`src/rtl/packet_filter_ctrl.sv`:
```
// packet_filter_ctrl: sequencer between the packet_filter register map and the BPF core.
// Builds 64-bit instructions from inst_low/inst_high writes, gates the core with a safe
// drain on stop, and keeps the dropped-packet status counter.
module packet_filter_ctrl #(
    parameter int CODE_ADDR_WIDTH = 10,
    parameter int DROP_CNT_WIDTH  = 16
) (
    input  logic                       axi_aclk,
    input  logic                       axi_aresetn,
    input  logic                       control_start,
    input  logic [31:0]                inst_low_value,
    input  logic                       inst_low_strobe,
    input  logic [31:0]                inst_high_value,
    input  logic                       inst_high_strobe,
    output logic                       inst_wr_en,
    output logic [CODE_ADDR_WIDTH-1:0] inst_wr_addr,
    output logic [63:0]                inst_wr_data,
    output logic [CODE_ADDR_WIDTH:0]   code_len,
    output logic                       filter_run,
    input  logic                       filter_idle,
    input  logic                       pkt_drop,
    output logic [DROP_CNT_WIDTH-1:0]  status_num_packets_dropped,
    output logic                       load_error
);

    typedef enum logic [1:0] {
        HALTED   = 2'd0,
        RUNNING  = 2'd1,
        DRAINING = 2'd2
    } state_e;

    // A full memory holds exactly 2**CODE_ADDR_WIDTH instructions; loads never wrap.
    localparam logic [CODE_ADDR_WIDTH:0]  FULL_LEN = {1'b1, {CODE_ADDR_WIDTH{1'b0}}};
    localparam logic [CODE_ADDR_WIDTH:0]  LEN_ONE  = 1;
    localparam logic [DROP_CNT_WIDTH-1:0] DROP_ONE = 1;
    localparam logic [DROP_CNT_WIDTH-1:0] DROP_MAX = '1;

    state_e                      state_q, state_d;
    logic                        run_q, run_d;
    logic                        low_valid_q, low_valid_d;
    logic [31:0]                 low_q, low_d;
    logic                        reload_q, reload_d;
    logic [CODE_ADDR_WIDTH:0]    code_len_q, code_len_d;
    logic                        wr_en_q, wr_en_d;
    logic [CODE_ADDR_WIDTH-1:0]  wr_addr_q, wr_addr_d;
    logic [63:0]                 wr_data_q, wr_data_d;
    logic [DROP_CNT_WIDTH-1:0]   drop_q, drop_d;
    logic                        err_q, err_d;

    logic                        halted;
    logic                        have_low;
    logic [31:0]                 low_word;
    logic                        full;
    logic                        do_write;
    logic                        bad_load;
    logic                        go_run;

    // Decode the load request and compute every next-state value for this cycle.
    always_comb begin
        halted   = (state_q == HALTED);
        have_low = inst_low_strobe | low_valid_q;
        low_word = inst_low_strobe ? inst_low_value : low_q;
        full     = !reload_q && (code_len_q == FULL_LEN);
        do_write = halted && inst_high_strobe && have_low && !full;
        bad_load = (!halted && (inst_low_strobe || inst_high_strobe)) ||
                   (halted && inst_high_strobe && (!have_low || full));
        go_run   = halted && control_start && (code_len_q != '0);

        state_d = state_q;
        case (state_q)
            HALTED:   if (go_run)         state_d = RUNNING;
            RUNNING:  if (!control_start) state_d = DRAINING;
            DRAINING: if (filter_idle)    state_d = HALTED;
            default:                      state_d = HALTED;
        endcase
        run_d = (state_d == RUNNING);

        reload_d = reload_q;
        if (do_write) begin
            reload_d = 1'b0;
        end else if (state_q == DRAINING && filter_idle) begin
            reload_d = 1'b1;
        end

        low_valid_d = low_valid_q;
        low_d       = low_q;
        if (do_write) begin
            low_valid_d = 1'b0;
        end else if (halted && inst_low_strobe && !inst_high_strobe) begin
            low_valid_d = 1'b1;
            low_d       = inst_low_value;
        end

        code_len_d = code_len_q;
        wr_addr_d  = wr_addr_q;
        wr_data_d  = wr_data_q;
        wr_en_d    = do_write;
        if (do_write) begin
            code_len_d = reload_q ? LEN_ONE : (code_len_q + LEN_ONE);
            wr_addr_d  = reload_q ? '0 : code_len_q[CODE_ADDR_WIDTH-1:0];
            wr_data_d  = {inst_high_value, low_word};
        end

        err_d = err_q;
        if (bad_load) begin
            err_d = 1'b1;
        end else if (go_run) begin
            err_d = 1'b0;
        end

        drop_d = drop_q;
        if (go_run) begin
            drop_d = pkt_drop ? DROP_ONE : '0;
        end else if (pkt_drop && drop_q != DROP_MAX) begin
            drop_d = drop_q + DROP_ONE;
        end
    end

    // Register FSM state, load bookkeeping and all outputs; reset returns everything to zero.
    always_ff @(posedge axi_aclk or negedge axi_aresetn) begin
        if (!axi_aresetn) begin
            state_q     <= HALTED;
            run_q       <= 1'b0;
            low_valid_q <= 1'b0;
            low_q       <= '0;
            reload_q    <= 1'b0;
            code_len_q  <= '0;
            wr_en_q     <= 1'b0;
            wr_addr_q   <= '0;
            wr_data_q   <= '0;
            drop_q      <= '0;
            err_q       <= 1'b0;
        end else begin
            state_q     <= state_d;
            run_q       <= run_d;
            low_valid_q <= low_valid_d;
            low_q       <= low_d;
            reload_q    <= reload_d;
            code_len_q  <= code_len_d;
            wr_en_q     <= wr_en_d;
            wr_addr_q   <= wr_addr_d;
            wr_data_q   <= wr_data_d;
            drop_q      <= drop_d;
            err_q       <= err_d;
        end
    end

    assign inst_wr_en                 = wr_en_q;
    assign inst_wr_addr               = wr_addr_q;
    assign inst_wr_data               = wr_data_q;
    assign code_len                   = code_len_q;
    assign filter_run                 = run_q;
    assign status_num_packets_dropped = drop_q;
    assign load_error                 = err_q;

endmodule

```
`config.mk`:
```
export PLATFORM = ihp-sg13g2
export DESIGN_NAME = packet_filter_ctrl
export DESIGN_NICKNAME = d
export VERILOG_FILES = /design/src/rtl/packet_filter_ctrl.sv
export SDC_FILE = /design/constraint.sdc
export NUM_CORES = 1
export LEC_CHECK = 0
export ABC_AREA = 1
export BUFFER_PORTS_ARGS = -buffer_cell sg13g2_buf_2
export CORE_MARGIN = 20
export CORE_UTILIZATION = 53
export DETAILED_ROUTE_END_ITERATION = 6
export PLACE_DENSITY_LB_ADDON = 0.2
export SLEW_MARGIN = 30
export SYNTH_ARGS = -nofsm -noshare
export SYNTH_HDL_FRONTEND = slang
export SYNTH_SLANG_ARGS = --single-unit
```
`constraint.sdc`:
```
create_clock -name axi_aclk -period 2.11 [get_ports axi_aclk]
set_input_delay 0.1055 -clock axi_aclk [delete_from_list [all_inputs] [get_ports axi_aclk]]
set_output_delay 0.1055 -clock axi_aclk [all_outputs]
set_load 0.01 [all_outputs]
```
==> run metrics, run 1 <==
required time of the critical path=2.36 ns; post-synthesis net count=711; Layout area overhead=38.94%; global-route wire length before repair=40.42 mm; worst ir drop on vdd=7667 uV; type of the setup path with the least slack=flop to flop; Cell Pwr Density=696.0 nW/um^2; # DRC=0; H-tree depth=5; Routability Congestion=0.5522; detailed-router iteration count before antenna repair=4; Post-Syn Instances=640; max-slew violation count=0; post_cts resized=0; number of maximum-capacitance violations=0; Antenna Cells=0; DR WL/cell=27.99 um; hold violation count in the final report=0; vias in the first global route=5651; share of synthesized area occupied by flip-flops and latches=0.5977; global-route usage over all layers=0.1038; result of the run=complete, but fails checks; pin count of the biggest net entering global routing=17; failing checks=max-fanout violations; Filler cells=814; endpoint of the worst-slack reg-to-reg timing path=status_num_packets_dropped[14]; hold crit path type=input port to flop; detailed-route via count=5556; worst reg-to-reg path cell count=11; Die Y-Extent=186.6 um; worst slew margin relative to its limit=0.8589; clock sink total=139; die extent in x=186.6 um; Longest Clk Path Bufs=3; core footprint=21030 sq um; RSZ-0062 raised after global routing=false; io pins=175; clock root buffer master=sg13g2_buf_8; Tapcells=0; YS warnings=1; number of DRC violations after detailed-routing iteration 0=355; mean instance size in the synthesized netlist=17.80 sq um; overall die area=34830 sq um; count of nets after finishing=1036; clock latency on the worst-skew pair=0.37 ns; setup tns final=0 ns; Antenna Nets Post-Route=0; Metal4 WL=445 um; Min Clock Period, post-route=1.942 ns; final setup vio count=0; crit path DAT=2.19 ns; number of synthesized register bits=139; Critical Path Sink Type=flop; depth of the worst hold-timing path=5; worst hold endpoint=load_error; wire length on Metal3=11.94 mm; total of buffers placed on input and output ports=174; via density per instance=5.704; total routed wirelength=27.26 mm; Worst Tran Pin Value=0.3538 ns; CTS tree=done; sum of routed wire segments on Metal2=14.88 mm; number of buffers added by the clock tree synthesis step=49; highest attainable clock frequency=514.8 MHz; leakage power total=0.4820 uW; startpoint type of the worst setup path=flop; Critical Path Fanout Max=8; antenna violations before repair=0; netlist area before placement=11390 sq um; Min-Delay Startpoint=inst_high_strobe; clock-pin slew on the worst setup and hold paths=0.03 ns; share of final-layout standard cells stronger than drive strength 1=0.2608; least setup slack across all paths after layout=0.1675 ns; slack of the worst reg-to-reg path=0.17 ns; initial core utilization=0.5418; number of core rows=38; pins over their fanout limit=1; critical register-to-register path startpoint=status_num_packets_dropped[0]; post-route fraction of the period consumed by the critical path=0.9206; number of distinct library cells after synthesis=25; aggregate global routing overflow=0; pre-CTS setup slack=0.2000 ns; Worst Clk Skew=0.01117 ns; DP HPWL=18.32 mm
## report_power, final
group | total (uW) | switching, uW | internal (uW)
sequential | 5470 | 426 | 5050
clock | 3220 | 957 | 2260
combinational | 2330 | 1230 | 1090
total | 11000 | 2620 | 8400
## layout by cell type, fill, tap and decap left out, types with 4 or more instances in the layout
cell                  count
sg13g2_a21o_1            40
sg13g2_a21oi_1           39
sg13g2_buf_1             67
sg13g2_buf_16            16
sg13g2_buf_2            177
sg13g2_buf_8             33
sg13g2_dfrbpq_1         139
sg13g2_dlygate4sd3_1     68
sg13g2_inv_1             81
sg13g2_mux2_1            32
sg13g2_nand2_1           45
sg13g2_nand2_2           23
sg13g2_nand3_1           23
sg13g2_nand4_1            9
sg13g2_nor2_1            96
sg13g2_nor3_1            22
sg13g2_nor3_2             4
sg13g2_nor4_1             4
sg13g2_o21ai_1           43
## per-layer routing
metal	global-route usage	share of wire	vias to the layer above
Metal5	0	0	-
Metal4	0.0006520	0.016	0
Metal3	0.1566	0.44	84
Metal2	0.2708	0.55	2593
Metal1	-	-	2879
## Yosys cell counts
master	instances	area share
sg13g2_xnor2_1	2	0.0025
sg13g2_xor2_1	2	0.0025
sg13g2_nor4_1	4	0.0038
sg13g2_nand2_2	23	0.022
sg13g2_nand3b_1	1	0.0011
sg13g2_nor3_1	22	0.018
sg13g2_o21ai_1	43	0.034
sg13g2_dfrbpq_1	139	0.60
sg13g2_mux2_1	32	0.051
sg13g2_buf_2	3	0.0024
sg13g2_nor2b_1	2	0.0016
sg13g2_buf_4	1	0.0013
sg13g2_a21o_1	40	0.045
sg13g2_nor3_2	4	0.0057
sg13g2_nand2_1	45	0.029
sg13g2_a22oi_1	1	0.00095
sg13g2_nor2_1	96	0.061
sg13g2_inv_1	70	0.033
sg13g2_nand4_1	9	0.0086
sg13g2_buf_1	32	0.020
sg13g2_a21oi_1	39	0.031
sg13g2_nand2b_1	2	0.0016
sg13g2_and2_1	2	0.0016
sg13g2_nand3_1	23	0.018
sg13g2_buf_8	3	0.0062
## logic make-up after synthesis
kind of cell / count (synthesis) / synth area share
xor+xnor: 4 / 0.005096
flops: 139 / 0.5977
simple gates: 233 / 0.1717
buf+inv: 109 / 0.06370
mux: 32 / 0.05096
compound gates: 123 / 0.1108
## how the worst max path moves through the flow
stage / start / endpoint / cells after the start
3_3_place_gp: status_num_packets_dropped[0] / status_num_packets_dropped[10] / 11
2_1_floorplan: status_num_packets_dropped[0] / status_num_packets_dropped[0] / 13
6_report: status_num_packets_dropped[0] / status_num_packets_dropped[14] / 11
4_1_cts: status_num_packets_dropped[0] / status_num_packets_dropped[14] / 11
3_5_place_dp: status_num_packets_dropped[0] / status_num_packets_dropped[14] / 11
5_1_grt: status_num_packets_dropped[0] / status_num_packets_dropped[14] / 11
## sequential cells by signal, summed over array words and instances, names as in the netlist
name / count
inst_wr_en: 1
inst_wr_addr: 10
inst_wr_data: 64
state_q: 2
load_error: 1
reload_q: 1
low_q: 32
code_len: 11
status_num_packets_dropped: 16
low_valid_q: 1
## worst max-delay path, cell delays in order (launching register included)
cell	delay, ns
sg13g2_dfrbpq_1	0.24
sg13g2_nand2_2	0.11
sg13g2_nor3_2	0.15
sg13g2_nand4_1	0.21
sg13g2_nor3_2	0.17
sg13g2_nand4_1	0.24
sg13g2_nor3_2	0.14
sg13g2_nand3_1	0.14
sg13g2_nand2_2	0.07
sg13g2_buf_1	0.17
sg13g2_nand3_1	0.13
sg13g2_nand2_2	0.05
## timing repair
action,in CTS,in global routing
hold endpoints to repair,70,0
hold buffers,68,0
setup buffers,0,1
endpoints found under the setup margin,0,6
## area by class of cell
type | instances | area, sq um | share of cell area
inverter | 70 | 381.0 | 0.02407
multi-input combinational | 392 | 3857 | 0.2437
sequential | 139 | 6809 | 0.4302
clock buffer | 49 | 1504 | 0.09503
timing repair buffer | 313 | 3217 | 0.2032
clock inverter | 11 | 59.88 | 0.003783
## metrics by stage
| stage | instances | hold slack [ns] | total power, uW | area [sq um] | utilization |
|---|---|---|---|---|---|
| 6_report | 974 | 0.03827 | 11020 | 15830 | 0.7527 |
| 5_1_grt | 974 | 0.04106 | 11460 | 15830 | 0.7527 |
| 4_1_cts | 973 | 0.02183 | 10970 | 15820 | 0.7524 |
| 3_5_place_dp | 845 | 0.2827 | 7632 | 13150 | 0.6252 |
| 3_3_place_gp | 845 | 0.2774 | 7534 | 13150 | 0.6252 |
| 2_1_floorplan | 640 | 0.1870 | 6578 | 11390 | - |
Note: power is estimated with default switching activity, not from simulation.
==> run 2: changes to the inputs <==
--- a/config.mk
+++ b/config.mk
@@ -8,7 +8,7 @@
 export ABC_AREA = 1
 export BUFFER_PORTS_ARGS = -buffer_cell sg13g2_buf_2
 export CORE_MARGIN = 20
-export CORE_UTILIZATION = 53
+export CORE_UTILIZATION = 35
 export DETAILED_ROUTE_END_ITERATION = 6
 export PLACE_DENSITY_LB_ADDON = 0.2
 export SLEW_MARGIN = 30
==> run metrics, run 2 (synthesis gave the netlist of run 1 again) <==
result of the run=complete, but fails checks; failing checks=max-fanout violations; DP HPWL=19.15 mm; hold crit path type=input port to asynchronous set/reset pin; Worst path max stage delay=0.23 ns; highest attainable clock frequency=547.8 MHz; number of maximum-capacitance violations=0; clock root buffer master=sg13g2_buf_8; pin count of the biggest net entering global routing=17; clock sink total=139; slack of the worst reg-to-reg path=0.28 ns; setup tns final=0 ns; detailed-route via count=5437; total routed wirelength=26.18 mm; worst ir drop on vdd=10690 uV; pins over their fanout limit=1; total of buffers placed on input and output ports=174; delay-heaviest family, CP=simple AND/OR/NAND/NOR gates; overall power after layout=10910 uW; RSZ-0062 raised after global routing=false; Critical Path Sink Type=flop; final non-filler cell area=15850 sq um; required time of the critical path=2.36 ns; Die Y-Extent=220.4 um; number of DRC violations after detailed-routing iteration 0=197; placement-stage cell area=13180 sq um; H-tree depth=5; endpoint of the worst-slack reg-to-reg timing path=status_num_packets_dropped[13]; cell with the largest stage delay on the worst path=sg13g2_dfrbpq_1; number of buffers added by the clock tree synthesis step=49; final cell count without fillers=977; Worst Clk Skew=0.01189 ns; detailed-router iteration count before antenna repair=4; global-route usage over all layers=0.07186; Tapcells=0; max-slew violation count=0; number of buffers and inverters on the critical path=1; overall die area=48580 sq um; Filler cells=1797; core footprint=31980 sq um; CTS tree=done; count of nets after finishing=1039; Antenna Cells=0; number of placed instances with taps included=849; antenna violations before repair=0; worst reg-to-reg path cell count=12; Min Clock Period, post-route=1.826 ns; via density per instance=5.565; Routability Congestion=0.5554; global-route wire length before repair=40.09 mm; clock latency on the worst-skew pair=0.37 ns; leakage power total=1.136 uW; number of core rows=47; most common cell after layout, fill and taps aside=sg13g2_buf_2; Worst Tran Pin Value=0.3356 ns; series of cell instances along the critical path=nand2_2 -> nor3_2 -> nand4_1 -> nor3_2 -> nand4_1 -> nor3_2 -> nand3_1 -> nand2_2 -> nand2_2 -> buf_4 -> nand2_2 -> nand2_2; aggregate global routing overflow=0; Cell Pwr Density=688.5 nW/um^2; worst slew margin relative to its limit=0.8662; share of final-layout standard cells stronger than drive strength 1=0.2610; Antenna Nets Post-Route=0; DR WL/cell=26.80 um; highest-count cells in the layout ignoring fill and taps=178 x sg13g2_buf_2, 139 x sg13g2_dfrbpq_1, 96 x sg13g2_nor2_1, 81 x sg13g2_inv_1, 69 x sg13g2_buf_1; crit path DAT=2.07 ns; die extent in x=220.4 um; flip-flop count of the largest register, all copies and words added=64; hold slack final=0.01926 ns; vias in the first global route=5823; type of the setup path with the least slack=flop to flop; Layout area overhead=39.15%; most used cell, CP=sg13g2_nand2_2; initial core utilization=0.3563; final setup vio count=0; critical register-to-register path startpoint=status_num_packets_dropped[0]; Longest Clk Path Bufs=3; startpoint type of the worst setup path=flop; # DRC=0; post_cts resized=0; hold violation count in the final report=0; io pins=175; post-route fraction of the period consumed by the critical path=0.8652; Critical Path Fanout Max=6; clock-pin slew on the worst setup and hold paths=0.03 ns
## run 2: worst max-delay path by stage
stage                                              from                             end  slack (ns)  depth (start not counted)
after CTS                 status_num_packets_dropped[0]   status_num_packets_dropped[0]        0.27                         11
final                     status_num_packets_dropped[0]  status_num_packets_dropped[13]        0.28                         12
after global placement    status_num_packets_dropped[0]  status_num_packets_dropped[13]        0.38                         12
after global routing      status_num_packets_dropped[0]   status_num_packets_dropped[0]        0.05                         11
after floorplan           status_num_packets_dropped[0]   status_num_packets_dropped[0]        0.42                         13
after detailed placement  status_num_packets_dropped[0]   status_num_packets_dropped[6]        0.28                         11
## run 2: stage by stage
stage            util  setup WS [ns]
2_1_floorplan       -         0.4159
4_1_cts        0.4957         0.2693
5_1_grt        0.4957        0.05240
6_report       0.4957         0.2844
3_5_place_dp   0.4121         0.2819
3_3_place_gp   0.4121         0.3835
## run 2: layout make-up
cell class	count	area, sq um	area share
sequential	139	6809	0.4296
multi-input combinational	392	3857	0.2433
timing repair buffer	316	3241	0.2044
clock buffer	49	1504	0.09488
inverter	70	381.0	0.02404
clock inverter	11	59.88	0.003777
## run 2: per-layer routing
layer / vias up / GRT usage / routed length [um]
Metal5: - / 0 / 0
Metal4: 0 / 0 / 117
Metal3: 34 / 0.1199 / 12560
Metal2: 2522 / 0.1733 / 13510
Metal1: 2881 / - / -
## run 2: power breakdown
part	internal, uW	total, uW	switching [uW]
registers	5050	5430	386
clock network	2260	3230	967
logic	1100	2250	1160
## run 2: repair_timing
action                                 4_1_cts  5_1_grt
setup buffers                                0        0
endpoints found under the hold margin       73        0
hold buffers                                68        0
